### config.mk
export PLATFORM = ihp-sg13g2
export DESIGN_NAME = thre_buffer_loader
export DESIGN_NICKNAME = d
export VERILOG_FILES = /design/src/rtl/thre_pkg.sv /design/src/rtl/thre_word_assembler.sv /design/src/rtl/thre_buffer_loader.sv
export SDC_FILE = /design/constraint.sdc
export NUM_CORES = 1
export LEC_CHECK = 0
export ABC_AREA = 1
export BUFFER_PORTS_ARGS = -buffer_cell sg13g2_buf_2
export CAP_MARGIN = 20
export CORE_ASPECT_RATIO = 1.75
export CORE_MARGIN = 25
export CORE_UTILIZATION = 55
export DETAILED_ROUTE_END_ITERATION = 16
export GPL_ROUTABILITY_DRIVEN = 0
export PLACE_DENSITY = 0.78
export SYNTH_ARGS = -nofsm -noshare
export SYNTH_HDL_FRONTEND = slang
export SYNTH_HIERARCHICAL = 1
export SYNTH_SLANG_ARGS = --single-unit
### constraint.sdc
create_clock -name clk -period 2.73 [get_ports clk]
set_input_delay 0.273 -clock clk [delete_from_list [all_inputs] [get_ports clk]]
set_output_delay 0.273 -clock clk [all_outputs]
set_load 0.05 [all_outputs]
### src/rtl/thre_pkg.sv
// rtl/thre_pkg.sv - shared state encoding and byte-geometry helpers for the threshold loader
package thre_pkg;

   typedef enum logic [1:0] {
      ST_IDLE  = 2'd0,
      ST_LOAD  = 2'd1,
      ST_CHECK = 2'd2,
      ST_DONE  = 2'd3
   } state_t;

   localparam int BYTE_W = 8;

   function automatic int bytes_per_word(input int data_width);
      return data_width / BYTE_W;
   endfunction

endpackage

### src/rtl/thre_word_assembler.sv
// rtl/thre_word_assembler.sv - MSB-first byte-to-word assembler with completion pulse
module thre_word_assembler
   import thre_pkg::*;
#(
   parameter int DATA_WIDTH = 32
) (
   input  logic                  clk,
   input  logic                  rst,
   input  logic                  clear_i,
   input  logic                  byte_valid_i,
   input  logic [BYTE_W-1:0]     byte_i,
   output logic [DATA_WIDTH-1:0] word_o,
   output logic                  word_valid_o
);

   localparam int BPW = bytes_per_word(DATA_WIDTH);
   localparam int CW  = (BPW > 1) ? $clog2(BPW) : 1;

   logic [CW-1:0] cnt_q, cnt_d;
   logic          last;

   // word_o already includes the byte being accepted, so the word can be stored on the same edge
   if (DATA_WIDTH > BYTE_W) begin : g_shift
      logic [DATA_WIDTH-BYTE_W-1:0] shift_q;
      always_ff @(posedge clk or posedge rst) begin
         if (rst)               shift_q <= '0;
         else if (byte_valid_i) shift_q <= word_o[DATA_WIDTH-BYTE_W-1:0];
      end
      assign word_o = {shift_q, byte_i};
   end else begin : g_byte
      assign word_o = byte_i;
   end

   assign last         = (cnt_q == CW'(BPW - 1));
   assign word_valid_o = byte_valid_i && last && !clear_i;

   always_comb begin
      cnt_d = cnt_q;
      if (clear_i)           cnt_d = '0;
      else if (byte_valid_i) cnt_d = last ? '0 : cnt_q + CW'(1);
   end

   always_ff @(posedge clk or posedge rst) begin
      if (rst) cnt_q <= '0;
      else     cnt_q <= cnt_d;
   end

endmodule

### src/rtl/thre_buffer_loader.sv
// rtl/thre_buffer_loader.sv - byte-streamed threshold RAM loader with registered read port
// Optional checksum word after the data words: THRE_LOAD_CSUM_EN
module thre_buffer_loader
   import thre_pkg::*;
#(
   parameter int ADDR_WIDTH = 8,
   parameter int DATA_WIDTH = 32,
   parameter int DATA_DEPTH = 2
) (
   input  logic                  clk,
   input  logic                  rst,
   input  logic                  start,
   input  logic                  s_valid,
   output logic                  s_ready,
   input  logic [BYTE_W-1:0]     s_data,
   output logic                  busy,
   output logic                  done,
   output logic                  load_err,
   input  logic                  enable,
   input  logic [ADDR_WIDTH-1:0] addr,
   output logic [DATA_WIDTH-1:0] data_o
);

   localparam int AIW = (DATA_DEPTH > 1) ? $clog2(DATA_DEPTH) : 1;

   state_t                state_q, state_d;
   logic [AIW-1:0]        word_cnt_q, word_cnt_d;
   logic                  busy_q, busy_d;
   logic                  done_q, done_d;
   logic [DATA_WIDTH-1:0] data_q;
   logic [DATA_WIDTH-1:0] ram_q [0:(1<<AIW)-1];
   logic                  ram_we;
   logic                  accept;
   logic                  start_ok;
   logic [DATA_WIDTH-1:0] word;
   logic                  word_valid;
   logic                  in_range;

`ifdef THRE_LOAD_CSUM_EN
   logic [DATA_WIDTH-1:0] csum_q, csum_d;
   logic                  load_err_q, load_err_d;
   assign load_err = load_err_q;
`else
   assign load_err = 1'b0;
`endif

   assign s_ready  = (state_q == ST_LOAD) || (state_q == ST_CHECK);
   assign accept   = s_valid && s_ready;
   assign start_ok = start && ((state_q == ST_IDLE) || (state_q == ST_DONE));
   assign busy     = busy_q;
   assign done     = done_q;
   assign data_o   = data_q;
   assign in_range = {1'b0, addr} < (ADDR_WIDTH+1)'(DATA_DEPTH);

   thre_word_assembler #(.DATA_WIDTH(DATA_WIDTH)) u_asm (
      .clk          (clk),
      .rst          (rst),
      .clear_i      (start_ok),
      .byte_valid_i (accept),
      .byte_i       (s_data),
      .word_o       (word),
      .word_valid_o (word_valid)
   );

   always_comb begin
      state_d    = state_q;
      word_cnt_d = word_cnt_q;
      busy_d     = busy_q;
      done_d     = done_q;
      ram_we     = 1'b0;
`ifdef THRE_LOAD_CSUM_EN
      csum_d     = csum_q;
      load_err_d = load_err_q;
`endif
      case (state_q)
         ST_IDLE, ST_DONE: begin
            if (start) begin
               state_d    = ST_LOAD;
               word_cnt_d = '0;
               busy_d     = 1'b1;
               done_d     = 1'b0;
`ifdef THRE_LOAD_CSUM_EN
               csum_d     = '0;
               load_err_d = 1'b0;
`endif
            end
         end
         ST_LOAD: begin
            if (word_valid) begin
               ram_we     = 1'b1;
               word_cnt_d = word_cnt_q + AIW'(1);
`ifdef THRE_LOAD_CSUM_EN
               csum_d     = csum_q ^ word;
               if (word_cnt_q == AIW'(DATA_DEPTH - 1)) state_d = ST_CHECK;
`else
               if (word_cnt_q == AIW'(DATA_DEPTH - 1)) begin
                  state_d = ST_DONE;
                  busy_d  = 1'b0;
                  done_d  = 1'b1;
               end
`endif
            end
         end
`ifdef THRE_LOAD_CSUM_EN
         ST_CHECK: begin
            if (word_valid) begin
               state_d    = ST_DONE;
               busy_d     = 1'b0;
               done_d     = 1'b1;
               load_err_d = (word != csum_q);
            end
         end
`endif
         default: state_d = ST_IDLE;
      endcase
   end

   always_ff @(posedge clk or posedge rst) begin
      if (rst) begin
         state_q    <= ST_IDLE;
         word_cnt_q <= '0;
         busy_q     <= 1'b0;
         done_q     <= 1'b0;
`ifdef THRE_LOAD_CSUM_EN
         csum_q     <= '0;
         load_err_q <= 1'b0;
`endif
      end else begin
         state_q    <= state_d;
         word_cnt_q <= word_cnt_d;
         busy_q     <= busy_d;
         done_q     <= done_d;
`ifdef THRE_LOAD_CSUM_EN
         csum_q     <= csum_d;
         load_err_q <= load_err_d;
`endif
      end
   end

   // RAM keeps its contents across reset so a partial load is not lost
   always_ff @(posedge clk) begin
      if (ram_we) ram_q[word_cnt_q] <= word;
   end

   always_ff @(posedge clk or posedge rst) begin
      if (rst)         data_q <= '0;
      else if (enable) data_q <= in_range ? ram_q[addr[AIW-1:0]] : '0;
   end

endmodule

### ihp-sg13g2_excerpts/config.mk
# Excerpt of ihp-sg13g2/config.mk
# A value set with ?= is a default, which the design's own settings replace.
export DONT_USE_CELLS += \
sg13g2_lgcp_1 \
sg13g2_sighold \
sg13g2_slgcp_1 \
sg13g2_dfrbp_2
export IO_PLACER_V ?= Metal2
export IO_PLACER_H ?= Metal3
export CORE_MARGIN ?= 17.5
export PLACE_DENSITY ?= 0.65
export MIN_ROUTING_LAYER    ?= Metal2
export MAX_ROUTING_LAYER    ?= Metal5
### ihp-sg13g2_excerpts/tech.lef
# Excerpt of ihp-sg13g2/lef/sg13g2_tech.lef
LAYER Metal1
  TYPE ROUTING ;
  DIRECTION HORIZONTAL ;
  PITCH 0.42 ;
  WIDTH 0.16 ;
END Metal1
LAYER Metal2
  TYPE ROUTING ;
  DIRECTION VERTICAL ;
  PITCH 0.48 ;
  WIDTH 0.20 ;
END Metal2
LAYER Metal3
  TYPE ROUTING ;
  DIRECTION HORIZONTAL ;
  PITCH 0.42 ;
  WIDTH 0.20 ;
END Metal3
LAYER Metal4
  TYPE ROUTING ;
  DIRECTION VERTICAL ;
  PITCH 0.48 ;
  WIDTH 0.20 ;
END Metal4
LAYER Metal5
  TYPE ROUTING ;
  DIRECTION HORIZONTAL ;
  PITCH 0.42 ;
  WIDTH 0.20 ;
END Metal5
# Excerpt of ihp-sg13g2/lef/sg13g2_stdcell.lef
SITE CoreSite
  CLASS CORE ;
  SIZE 0.48 BY 3.78 ;
END CoreSite
### ihp-sg13g2_excerpts/setRC.tcl
# Excerpt of ihp-sg13g2/setRC.tcl
# kohm/um and pF/um, for estimates until the routed wires are extracted.
set_layer_rc -layer Metal2 -resistance 2.53519E-03 -capacitance 1.69121E-04
set_layer_rc -layer Metal3 -resistance 1.54329E-03 -capacitance 1.82832E-04
set_layer_rc -layer Metal4 -resistance 6.31424E-04 -capacitance 1.66454E-04
set_layer_rc -layer Metal5 -resistance 6.84051E-04 -capacitance 8.57431E-05
set_wire_rc -signal -resistance 2.07259E-03 -capacitance 1.73072E-04
set_wire_rc -clock -resistance 2.48603E-03 -capacitance 1.44812E-04
### ihp-sg13g2_excerpts/cells.lib
/* Excerpt of the cell library that the flow read, with its values unchanged. It holds, for a
   selection of cell families, the type with the most total area after synthesis of run 1. Some
   cells of the worst setup path after synthesis of run 1 are included. Some of that path's arcs
   have their delay table, in full. Further tables are examples, with their first few index points
   only. Other cells, attributes and tables are omitted. */
/* ihp-sg13g2/lib/sg13g2_stdcell_typ_1p20V_25C.lib */
library (sg13g2_stdcell_typ_1p20V_25C) {
  delay_model : table_lookup;
  capacitive_load_unit (1,pf);
  leakage_power_unit : "1pW";
  time_unit : "1ns";
  voltage_unit : "1V";
  nom_temperature : 25;
  nom_voltage : 1.2;
  operating_conditions (sg13g2_stdcell_typ_1p20V_25C) {
    process : 1;
    temperature : 25;
    voltage : 1.2;
  }
  lu_table_template (TIMING_DELAY_7x7ds1) {
    variable_1 : input_net_transition;
    variable_2 : total_output_net_capacitance;
  }
  power_lut_template (passive_POWER_7x1ds1) {
    variable_1 : input_transition_time;
  }
  cell (sg13g2_buf_4) {
    area : 14.5152;
    pin (X) {
      direction : "output";
      function : "A";
      timing () {
        related_pin : "A";
        timing_sense : positive_unate;
        timing_type : combinational;
        cell_fall (TIMING_DELAY_7x7ds1) {
          index_1 ("0.0186, 0.0966, 0.174, 0.3294, 0.6408, 1.263, 2.5074");
          index_2 ("0.001, 0.0936, 0.156, 0.2592, 0.432, 0.72, 1.2");
          values ( \
            "0.0624446, 0.126646, 0.162059, 0.219971, 0.3164, 0.47678, 0.744084", \
            "0.0998451, 0.165055, 0.200625, 0.258456, 0.354944, 0.515315, 0.782426", \
            "0.124525, 0.191821, 0.227359, 0.285247, 0.381483, 0.541902, 0.809068", \
            "0.159644, 0.231784, 0.267445, 0.325087, 0.421314, 0.581694, 0.848629", \
            "0.206049, 0.287523, 0.324136, 0.381138, 0.476863, 0.636349, 0.903047", \
            "0.260422, 0.356317, 0.393672, 0.451581, 0.546171, 0.704788, 0.970741", \
            "0.316414, 0.433542, 0.476436, 0.536923, 0.632485, 0.792146, 1.05667" \
          );
        }
      }
    }
    pin (A) {
      direction : "input";
      capacitance : 0.00370215;
    }
  }
  cell (sg13g2_dfrbpq_1) {
    area : 48.9888;
    cell_leakage_power : 510.516;
    pin (Q) {
      direction : "output";
      function : "IQ";
    }
    pin (CLK) {
      direction : "input";
      capacitance : 0.00276968;
      internal_power () {
        rise_power (passive_POWER_7x1ds1) {
          index_1 ("0.0186, 0.0966");
          values ( \
            "0.0110468, 0.0106605" \
          );
        }
      }
    }
    pin (D) {
      direction : "input";
      capacitance : 0.00141962;
    }
    pin (RESET_B) {
      direction : "input";
      capacitance : 0.00508666;
    }
    ff (IQ,IQN) {
      clear : "RESET_B'";
      clocked_on : "CLK";
      next_state : "D";
    }
  }
  cell (sg13g2_nand2_1) {
    area : 7.2576;
    cell_leakage_power : 81.2456;
    pin (Y) {
      direction : "output";
      function : "!(A*B)";
    }
    pin (A) {
      direction : "input";
      capacitance : 0.00288593;
    }
    pin (B) {
      direction : "input";
      capacitance : 0.00297812;
    }
  }
  cell (sg13g2_nor2b_1) {
    area : 9.072;
    pin (Y) {
      direction : "output";
      function : "!(A+!B_N)";
      timing () {
        related_pin : "A";
        timing_sense : negative_unate;
        timing_type : combinational;
        cell_rise (TIMING_DELAY_7x7ds1) {
          index_1 ("0.0186, 0.0966, 0.174, 0.3294, 0.6408, 1.263, 2.5074");
          index_2 ("0.001, 0.0234, 0.039, 0.0648, 0.108, 0.18, 0.3");
          values ( \
            "0.035322, 0.168088, 0.258256, 0.406608, 0.655046, 1.06863, 1.75833", \
            "0.0582541, 0.20336, 0.293643, 0.442558, 0.691437, 1.1055, 1.79641", \
            "0.0706163, 0.236802, 0.328509, 0.477004, 0.725775, 1.13966, 1.83025", \
            "0.0874777, 0.29499, 0.396034, 0.549591, 0.798989, 1.21307, 1.90281", \
            "0.110197, 0.382883, 0.507566, 0.682776, 0.945476, 1.363, 2.05223", \
            "0.139934, 0.503086, 0.664438, 0.88547, 1.19399, 1.64713, 2.34657", \
            "0.178388, 0.659803, 0.878622, 1.17002, 1.56731, 2.11396, 2.89765" \
          );
        }
      }
    }
    pin (A) {
      direction : "input";
      capacitance : 0.00292348;
    }
    pin (B_N) {
      direction : "input";
      capacitance : 0.00226593;
    }
  }
  cell (sg13g2_o21ai_1) {
    area : 9.072;
    cell_leakage_power : 126.64;
    pin (Y) {
      direction : "output";
      function : "!((A1+A2)*B1)";
    }
    pin (A1) {
      direction : "input";
      capacitance : 0.00337155;
    }
    pin (A2) {
      direction : "input";
      capacitance : 0.0033406;
    }
    pin (B1) {
      direction : "input";
      capacitance : 0.00320963;
    }
  }
}
# [Word-level counts from Yosys, hierarchy flattened]
# Memory sizes are Yosys's and may differ from the RTL's.
# Index checks and enable logic that the tools add are counted.
[classes] n_reduce_logical=14 addsub=2 eq_ne=7 n_lt_le_gt_ge=1 n_mux=22
[ops] operator="two-way mux 32 bit" count=1
[ops] operator="two-way mux 2 bit" count=6
[ops] operator="two-way mux 1 bit" count=11
[ops] operator="less-than comparator 8 x 2 -> 1 bit (second input constant)" count=1
[ops] operator="equality test 2 bit (second input constant)" count=3
[ops] operator="case mux 1 bit (2 select lines)" count=3
[ops] operator="AND reduction 3 bit" count=2
[ops] operator="logical AND 1 bit" count=4
[ops] operator="inequality test 2 bit (second input constant)" count=2
[ops] operator="case mux 2 bit (2 select lines)" count=1
[ops] operator="AND reduction 4 bit" count=1
[ops] operator="nonzero test 2 bit" count=2
[ops] operator="adder 2 x 1 -> 2 bit (second input constant)" count=1
[ops] operator="equality test 2 x 1 -> 1 bit (second input constant)" count=1
[ops] operator="zero test 2 bit" count=1
[ops] operator="logical OR 1 bit" count=2
[ops] operator="inequality test 2 x 1 -> 1 bit (second input constant)" count=1
[ops] operator="OR reduction 2 bit" count=1
[ops] operator="adder 1 bit (second input constant)" count=1
[ops] operator="zero test 1 bit" count=1
[word_totals] reg_bits=63 out_inout_bits=36 memories=1 ramBits=64 word_cells=54
[memory_table] memory="ram_q" depth=2 width=32 rd=1 rd_ports_with_merged_regs=0 wr=1 line="thre_buffer_loader.sv:31" source="logic [DATA_WIDTH-1:0] ram_q [0:(1<<AIW)-1];"

# [Logic depth before layout (Yosys ltp)]
# Gate-level depths: netlist of run 1.
[logic_depth] ltp_word=9 mapped_depth=10 mapped_depth_nobuf=7

# [Cells and area by module]
# The synthesis of run 1 kept the hierarchy.
[modules_own_cells] mod="thre_buffer_loader" area_each_um2=8215.6 cells_per_inst=515 seq_area_each_um2=4947.9 instances=1
[modules_own_cells] mod="thre_word_assembler" area_each_um2=2043.0 cells_per_inst=88 seq_area_each_um2=1273.7 instances=1

# [Worst setup path after synthesis of run 1]
# OpenSTA, ideal clock, no wires.
[synth_path] kind="register to register" startpoint="register state_q[1]" endpoint="memory ram_q[1][10]" n_path_buf=4 required_ps=2604 t_arrival_ps=1303 setup_slack_ps=1301 setup_time_ps=126 stages_incl_launch_ff=11 synth_period_minus_slack_ps=1429 cell_sequence="dfrbpq_1 > xnor2_1 > nor2b_1 > buf_16 > inv_1 > nor4_1 > nand3_1 > buf_2 > buf_4 > buf_8 > o21ai_1"
[synth_between] elab_chain_cells=9
[synth_rtl] item="from (decl)" line="thre_buffer_loader.sv:26" source="state_t state_q, state_d;"
[synth_rtl] item="from (signal assigned)" line="thre_buffer_loader.sv:129" source="state_q <= state_d;"
[synth_rtl] item="equality test 2 x 1 -> 1 bit / equality test 2 bit (equally long branches)" line="thre_buffer_loader.sv:47" source="assign s_ready = (state_q == ST_LOAD) || (state_q == ST_CHECK);"
[synth_rtl] item="logical OR 1 bit *" line="thre_buffer_loader.sv:47"
[synth_rtl] item="logical AND 1 bit *" line="thre_buffer_loader.sv:48" source="assign accept = s_valid && s_ready;"
[synth_rtl] item="net accept" line="thre_buffer_loader.sv:33" source="logic accept;"
[synth_rtl] item="logical AND 1 bit * (2 in series)" line="thre_word_assembler.sv:35" source="assign word_valid_o = byte_valid_i && last && !clear_i;"
[synth_rtl] item="net word_valid" line="thre_buffer_loader.sv:36" source="logic word_valid;"
[synth_rtl] item="two-way mux 1 bit *" line="thre_buffer_loader.sv:89" source="if (word_valid) begin"
[synth_rtl] item="two-way mux 1 bit *" line="thre_buffer_loader.sv:75" source="case (state_q)"
[synth_rtl] item="two-way mux 1 bit *" line="thre_buffer_loader.sv:142" source="if (ram_we) ram_q[word_cnt_q] <= word;"
[synth_rtl] item="two-way mux 1 bit (implied by the code) *" line="thre_buffer_loader.sv:142"
[synth_rtl] item="to (decl)" line="thre_buffer_loader.sv:31"
# Mark *: on every way through the listed nets, which the timed path passes. The rest lies on a longest branch.

# [Final worst setup path of run 1]
[layout_path] startpoint="register state_q[1]" endpoint="memory ram_q[0][14]"
# The elaborated chain is that of the path after synthesis.

# [Cells and area after synthesis of run 1, for the excerpt's cell types]
[synth_cells_by_type] cell="dfrbpq_1" count=127 area_um2=6221.6
[synth_cells_by_type] cell="nand2_1" count=175 area_um2=1270.1
[synth_cells_by_type] cell="o21ai_1" count=70 area_um2=635.0
[synth_cells_by_type] cell="buf_4" count=7 area_um2=101.6
[synth_cells_by_type] cell="nor2b_1" count=2 area_um2=18.1
[synth_cells_by_type] cell="other types (20)" count=222 area_um2=2012.2
[synth_cells_by_type] cell="total" count=603 area_um2=10258.6

# [Worst setup path after synthesis of run 1, arc by arc]
# OpenSTA, ideal clock, no wires.
[synth_launch] kind="register to register" launch_clk_at_ns=0.0000
[synth_path_arcs] cell="dfrbpq_1" pins="CLK to Q" edges="rise to fall" in_slew_ns=0.0000 fanout=5 output_load_pF=0.0221 cell_delay_ns=0.1970 t_out_ns=0.1970
[synth_path_arcs] cell="xnor2_1" pins="B to Y" edges="fall to fall" in_slew_ns=0.0750 fanout=2 output_load_pF=0.0057 cell_delay_ns=0.1146 t_out_ns=0.3115
[synth_path_arcs] cell="nor2b_1" pins="A to Y" edges="fall to rise" in_slew_ns=0.0591 fanout=1 output_load_pF=0.0173 cell_delay_ns=0.1487 t_out_ns=0.4603
[synth_path_arcs] cell="buf_16" pins="A to X" edges="rise to rise" in_slew_ns=0.1621 fanout=9 output_load_pF=0.0674 cell_delay_ns=0.1280 t_out_ns=0.5882
[synth_path_arcs] cell="inv_1" pins="A to Y" edges="rise to fall" in_slew_ns=0.0369 fanout=2 output_load_pF=0.0059 cell_delay_ns=0.0372 t_out_ns=0.6254
[synth_path_arcs] cell="nor4_1" pins="B to Y" edges="fall to rise" in_slew_ns=0.0278 fanout=3 output_load_pF=0.0093 cell_delay_ns=0.2130 t_out_ns=0.8384
[synth_path_arcs] cell="nand3_1" pins="C to Y" edges="rise to fall" in_slew_ns=0.2155 fanout=1 output_load_pF=0.0026 cell_delay_ns=0.1171 t_out_ns=0.9555
[synth_path_arcs] cell="buf_2" pins="A to X" edges="fall to fall" in_slew_ns=0.0633 fanout=4 output_load_pF=0.0106 cell_delay_ns=0.0949 t_out_ns=1.0503
[synth_path_arcs] cell="buf_4" pins="A to X" edges="fall to fall" in_slew_ns=0.0310 fanout=10 output_load_pF=0.0452 cell_delay_ns=0.0991 t_out_ns=1.1494
[synth_path_arcs] cell="buf_8" pins="A to X" edges="fall to fall" in_slew_ns=0.0488 fanout=10 output_load_pF=0.0315 cell_delay_ns=0.0882 t_out_ns=1.2377
[synth_path_arcs] cell="o21ai_1" pins="A2 to Y" edges="fall to rise" in_slew_ns=0.0283 fanout=1 output_load_pF=0.0014 cell_delay_ns=0.0650 t_out_ns=1.3027
[synth_capture] t_arrival_ns=1.3027 required_ns=2.6037 setup_slack_ns=1.3010

==> results of run 1 <==
[placed cells by master, fill, tap and decap left out]
| cell | count |
|---|---|
| nor2b_2 | 1 |
| nand2_1 | 175 |
| nor2_2 | 1 |
| nor2b_1 | 2 |
| mux2_2 | 3 |
| dfrbpq_1 | 127 |
| xnor2_1 | 1 |
| nor4_1 | 1 |
| buf_1 | 57 |
| buf_2 | 55 |
| buf_8 | 33 |
| nor3_1 | 33 |
| tielo | 1 |
| inv_1 | 47 |
| buf_16 | 16 |
| tiehi | 64 |
| nand3b_1 | 1 |
| nand3_1 | 6 |
| xor2_1 | 1 |
| o21ai_1 | 70 |
| nor2_1 | 70 |
| a21oi_1 | 4 |
| mux2_1 | 13 |
| inv_2 | 2 |
[routing by layer]
layer | vias up | wire length, µm
Metal3 | 135 | 6966
Metal5 | - | 35
Metal1 | 2301 | -
Metal2 | 1975 | 10130
Metal4 | 5 | 1452
[path summary, 6_finish.rpt]
check	start	to	depth (start not counted)
max in group asynchronous	rst	data_o[31]	5
max	state_q[1]	ram_q[0][14]	9
min reg2reg	data_o[11]	data_o[11]	2
min	s_data[4]	u_asm/g_shift.shift_q[4]	2
max reg2reg	state_q[1]	ram_q[0][14]	9
min in group asynchronous	rst	u_asm/g_shift.shift_q[4]	2
[per-stage QoR]
stage / std cells / cell area (µm²) / setup WS (ps) / total power, µW
finish: 784 / 12570 / 727.2 / 6743
global route: 784 / 12570 / 574.7 / 7018
CTS: 784 / 12570 / 782.4 / 6768
detailed placement: 734 / 11060 / 854.6 / 4344
global placement: 734 / 11060 / 923.3 / 4284
floorplan: 666 / 10720 / 1301 / 4127
[power by group]
part	total, µW	switching, µW	internal (µW)
sequential	3550	226	3320
combinational	794	485	308
clock	2400	665	1730
total	6740	1380	5370
[state kept, by name, summed over array words and instances, names as in the netlist]
register	count
u_asm/cnt_q	2
busy	1
word_cnt_q	1
ram_q	64
done	1
u_asm/g_shift.shift_q	24
state_q	2
data_o	32
[cell usage after synthesis]
cell,instances
xnor2_1,1
dfrbpq_1,127
a21oi_1,4
nor3_1,33
nor2b_2,1
nor4_1,1
buf_8,4
buf_2,8
nor2_2,1
buf_4,7
nor2_1,70
nand3b_1,1
inv_1,46
buf_1,22
o21ai_1,70
mux2_2,3
nand2_1,175
nand3_1,6
buf_16,3
xor2_1,1
tielo,1
nor2b_1,2
inv_2,2
tiehi,1
mux2_1,13
[layout make-up]
class                   instances  area, µm²  share of cell area
flip-flops and latches        127       6222              0.4948
multi-input cells             382       3193              0.2540
clock buffers                  49       1504              0.1196
repair buffers                112      912.6             0.07258
tie cells                      65      471.7             0.03752
inverters                      48      264.9             0.02107
clock inverters                 1      5.443           0.0004329
[worst max-delay path, cell delays in order, from the launching register on]
cell      delay (ps)
dfrbpq_1         220
xnor2_1          130
nor2b_1          180
inv_1            100
nor4_1           300
nand3b_1         320
buf_1            190
buf_1            150
buf_1            160
o21ai_1          110
[cells by family (layout without fill, tap and decap cells)]
family,Yosys count,after routing,synth area share
AND/OR/NAND/NOR,290,290,0.2142
flip-flops,127,127,0.6065
buffers and inverters,92,210,0.08083
AO/OA/AOI/OAI,74,74,0.06544
multiplexers,16,16,0.02883
other,2,65,0.001415
XOR/XNOR,2,2,0.002830
==> reports/results.tsv, run 1 <==
stage	metric	value	unit
run	drv_cap	0	
grt	grtUsageTotal	0.07402	
synth	ys_ff_latch	127	
cts	cts_sinks	127	
cts	clkSlewWorstSetupHoldPaths	20	ps
grt	grt-ovfl-total	0	
floorplanning	floorplan.rows	47	
setup_path	crit_arrival	2230	ps
drt	drt_wl_total	18580	µm
finish	nets	806	
drt	num_vias	4416	
cts	htree_num_levels	5	
cts	cts_hold_buf	0	
floorplanning	coreArea	18250	µm²
power	p_leak	0.4475	µW
timing	finalCriticalPeriod	2003	ps
timing	max_freq	499.3	MHz
timing	drv_fanout	1	
grt	grtUsagemetal3	0.09715	
place	dp_hpwl	14110	µm
setup_path	crit_path_end_kind	flop	
finish	nFillCells	840	
finish	syn2layout_area_growth	22.57	%
timing	hold_viol_final	0	
setup_path	critical_path_class	flop to flop	
drt	first_iter_violations	223	
power	ir_worst_vdd	8.279	mV
synth	avgSynthCellArea	17.01	µm²
floorplanning	dieArea	35350	µm²
min_path	hold_path_class	input port to flop	
grt	grt_pass1_vias	4472	
grt	antenna_found_initial	0	
cts	clkLatencyLatePin	360	ps
finish	drive_gt1_frac	0.1416	
setup_path	r2r_slack	730	ps
cts	cts_tree	built	
synth	ys_types	25	
timing	worstMarginPinSlew	302.7	ps
floorplanning	die_h	230.7	µm
timing	setup-violations-final	0	
synth	yosys.area.top_type	dfrbpq_1	
timing	slew_viol_final	0	
setup_path	worstPathRequired	2960	ps
drt	wl_per_cell	23.70	µm
setup_path	worstPathMaxFanout	8	
finish	insertedDiodeCount	0	
timing	fin_hold_ws	109.2	ps
synth	synth_area	10260	µm²
cts	clock_path_buffers	3	
status	run_status	finished, violations left	
timing	finalSetupTns	0	ps
timing	rsz0062_at_grt	no	
synth	ys_seq_area_frac	0.6065	
floorplanning	taps	0	
grt	grt_util_metal2	0.2035	
cts	clockRootBuffer	buf_8	
timing	skew	5.563	ps
grt	grt_most_used_layer	Metal2	
grt	grt_util_metal4	0.008209	
grt	grt_pass1_wl	29380	µm
grt	grt_start_max_net_pins	17	
cts	cts_buffers	49	
timing	slew_headroom	0.8793	
status	violations	max-fanout violations	
synth	synth_top_area_share	0.6065	
setup_path	startpoint_type	flop	
synth	yosys-top-cells-area	dfrbpq_1 61%, nand2_1 12%, o21ai_1 6.2%, nor2_1 5.0%, nor3_1 2.9%	
synth	synth_warnings	4	
drt	drc	0	
drt	antenna_left	0	
floorplanning	initial_utilization	0.5621	
floorplanning	die_w	153.2	µm
cts	post_cts_resized	0	
timing	period_share	0.7336	
synth	synth_cells	603	
drt	dr.pass1.iters	4	
power	powerDensity	536.3	nW/µm²
place	numPortBuffers	55	
floorplanning	pin_count	57	
drt	post_drt_via_cell_ratio	5.633	
finish	fin_util	0.6890	
cts	postCtsSetupRepairBufs	0	
Note: power is estimated with default switching activity, not from simulation.
==> run 2, diff against run 1 <==
==> constraint.sdc (replaced) <==
create_clock -name clk -period 1.9 [get_ports clk]
set_input_delay 0.19 -clock clk [delete_from_list [all_inputs] [get_ports clk]]
set_output_delay 0.19 -clock clk [all_outputs]
set_load 0.05 [all_outputs]
==> reports/results.tsv, run 2 (synthesis gave the netlist of run 1 again) <==
stage	metric	value	unit	change
timing	skew	11.34	ps	was 5.563 ps
setup_path	r2r_slack	220	ps	was 730 ps
floorplanning	die_h	230.7	µm	unchanged
timing	fin_hold_ws	24.64	ps	was 109.2 ps
setup_path	critical_path_class	flop to flop		unchanged
power	power_switching	2034	µW	was 1377 µW
floorplanning	die_w	153.2	µm	unchanged
finish	largest_register	ram_q		unchanged
cts	post_cts_resized	0		unchanged
power	p_leak	0.4438	µW	was 0.4475 µW
min_path	worstHoldStart	start		was s_data[4]
power	p_seq_frac	0.525		was 0.527
floorplanning	pin_count	57		unchanged
setup_path	worstPathMaxFanout	6		was 8
timing	max_freq	596.9	MHz	was 499.3 MHz
finish	multiInputGateArea	3193	µm²	unchanged
grt	grt_start_max_net_pins	17		unchanged
cts	clockRootBuffer	buf_8		unchanged
power	clkPwrFrac	0.356		about the same
setup_path	cp.buffers_inverters	3		was 4
floorplanning	initial_utilization	0.5621		unchanged
setup_path	worstPathRequired	2130	ps	was 2960 ps
grt	grt_pass1_wl	30500	µm	was 29380 µm
finish	insertedDiodeCount	0		unchanged
setup_path	startpoint_type	flop		unchanged
finish	syn2layout_area_growth	23.49	%	was 22.57%
finish	register_area	6222	µm²	unchanged
place	pre_cts_slack	327.7	ps	was 854.6 ps
drt	wl_per_cell	24.31	µm	was 23.70 µm
drt	num_vias	4456		was 4416
setup_path	ff2ff_path_depth	9		unchanged
cts	htree_num_levels	5		unchanged
timing	period_share	0.8818		was 0.7336
timing	finalCriticalPeriod	1675	ps	was 2003 ps
floorplanning	floorplan.rows	47		unchanged
drt	post_drt_via_cell_ratio	5.619		was 5.633
setup_path	crit_path_end_kind	flop		unchanged
status	run_status	finished, violations left		unchanged
grt	grt_pass1_vias	4510		was 4472
timing	worst_slack	224.6	ps	was 727.2 ps
drt	first_iter_violations	224		was 223
floorplanning	dieArea	35350	µm²	unchanged
drt	dr.pass1.iters	4		unchanged
timing	slew_viol_final	0		unchanged
finish	nets	815		was 806
cts	postCtsSetupRepairBufs	0		unchanged
timing	finalSetupTns	0	ps	unchanged
power	powerDensity	770.3	nW/µm²	was 536.3 nW/µm²
timing	setup-violations-final	0		unchanged
floorplanning	coreArea	18250	µm²	unchanged
setup_path	critPathSlowestCell	nand3_1		was nand3b_1
power	intPower	7724	µW	was 5366 µW
timing	slew_headroom	0.8851		was 0.8793
place	numPortBuffers	55		unchanged
power	total_power	9758	µW	was 6743 µW
grt	antenna_found_initial	0		unchanged
finish	nFillCells	819		was 840
setup_path	path_cells	xnor2_1 > nand2_1 > inv_1 > nor4_1 > nand3_1 > buf_2 > buf_1 > nand2_1 > o21ai_1		was xnor2_1 > nor2b_1 > inv_1 > nor4_1 > nand3b_1 > buf_1 > buf_1 > buf_1 > o21ai_1
finish	fin_util	0.6942		was 0.6890
finish	largest_register_ffs	64		unchanged
drt	drt_wl_total	19280	µm	was 18580 µm
cts	cts_tree	built		unchanged
min_path	whs_path_depth	3		was 2
cts	clkLatencyLatePin	370	ps	was 360 ps
setup_path	r2r-end	ram_q[1][17]		was ram_q[0][14]
timing	worstMarginPinSlew	288.0	ps	was 302.7 ps
drt	drc	0		unchanged
cts	cts_hold_buf	0		unchanged
setup_path	crit_top_cell	nand2_1		was buf_1
place	dp_hpwl	14200	µm	was 14110 µm
timing	rsz0062_at_grt	no		unchanged
setup_path	crit_arrival	1910	ps	was 2230 ps
cts	clkSlewWorstSetupHoldPaths	20	ps	about the same
status	violations	max-fanout violations		unchanged
power	ir_worst_vdd	14.04	mV	was 8.279 mV
finish	final_common_cell	nand2_1		unchanged
cts	clock_path_buffers	3		unchanged
drt	antenna_left	0		unchanged
min_path	min_to	state_q[0]		was u_asm/g_shift.shift_q[4]
grt	grt-ovfl-total	0		unchanged
setup_path	worst_path_largest_cell_delay	310	ps	was 320 ps
power	netSwitchingFraction	0.2084		was 0.2042
cts	cts_buffers	49		unchanged
run	drv_cap	0		unchanged
cts	cts_sinks	127		unchanged
timing	hold_viol_final	0		unchanged
finish	final_cell_mix	175 x nand2_1, 127 x dfrbpq_1, 70 x nor2_1, 70 x o21ai_1, 64 x tiehi		unchanged
finish	drive_gt1_frac	0.1526		was 0.1416
setup_path	r2r-start	state_q[1]		unchanged
floorplanning	taps	0		unchanged
timing	drv_fanout	1		unchanged
grt	grtUsageTotal	0.07635		was 0.07402
min_path	hold_path_class	input port to flop		unchanged
power	p_comb_frac	0.119		was 0.118
setup_path	crit_family	simple AND/OR/NAND/NOR gates		unchanged
run 2: cell type report:
class | instances | area share
Clock buffer | 49 | 0.1187
Inverter | 48 | 0.02091
Clock inverter | 1 | 0.0004297
Tie cell | 65 | 0.03724
Sequential cell | 127 | 0.4911
Multi-Input combinational cell | 382 | 0.2521
Timing Repair Buffer | 121 | 0.07949
run 2: worst min-delay path, delay by kind of cell:
family | cells | cell delay (ps)
AO/OA/AOI/OAI | 1 | 50
buffers and inverters | 2 | 100
run 2: stage by stage:
stage / cells / instance area, µm²
floorplan: 666 / 10720
CTS: 793 / 12670
global placement: 743 / 11160
global route: 793 / 12670
detailed placement: 743 / 11160
finish: 793 / 12670
run 2: worst max path at each step:
stage	from	endpoint	slack, ps	cells after the start
after floorplan	state_q[1]	ram_q[1][10]	470	10
final	state_q[1]	ram_q[1][17]	220	9
after global routing	state_q[1]	ram_q[1][17]	30	9
after CTS	state_q[1]	ram_q[1][17]	230	9
after global placement	state_q[1]	ram_q[0][1]	440	8
after detailed placement	state_q[1]	ram_q[1][24]	330	9
run 2: power by group through the flow:
stage	registers, µW	clock network [µW]	logic (µW)
6_report	5120	3470	1160
5_1_grt	5180	3630	1310
4_1_cts	5130	3490	1150
3_5_place_dp	5140	0	1120
3_3_place_gp	5120	0	1050
2_1_floorplan	5040	0	895
run 2: metal layers:
| metal | routed length (µm) | vias up | track usage |
|---|---|---|---|
| Metal1 | - | 2318 | - |
| Metal5 | 0 | - | 0 |
| Metal4 | 1089 | 0 | 0.007072 |
| Metal2 | 11100 | 2016 | 0.2147 |
| Metal3 | 7084 | 122 | 0.09755 |
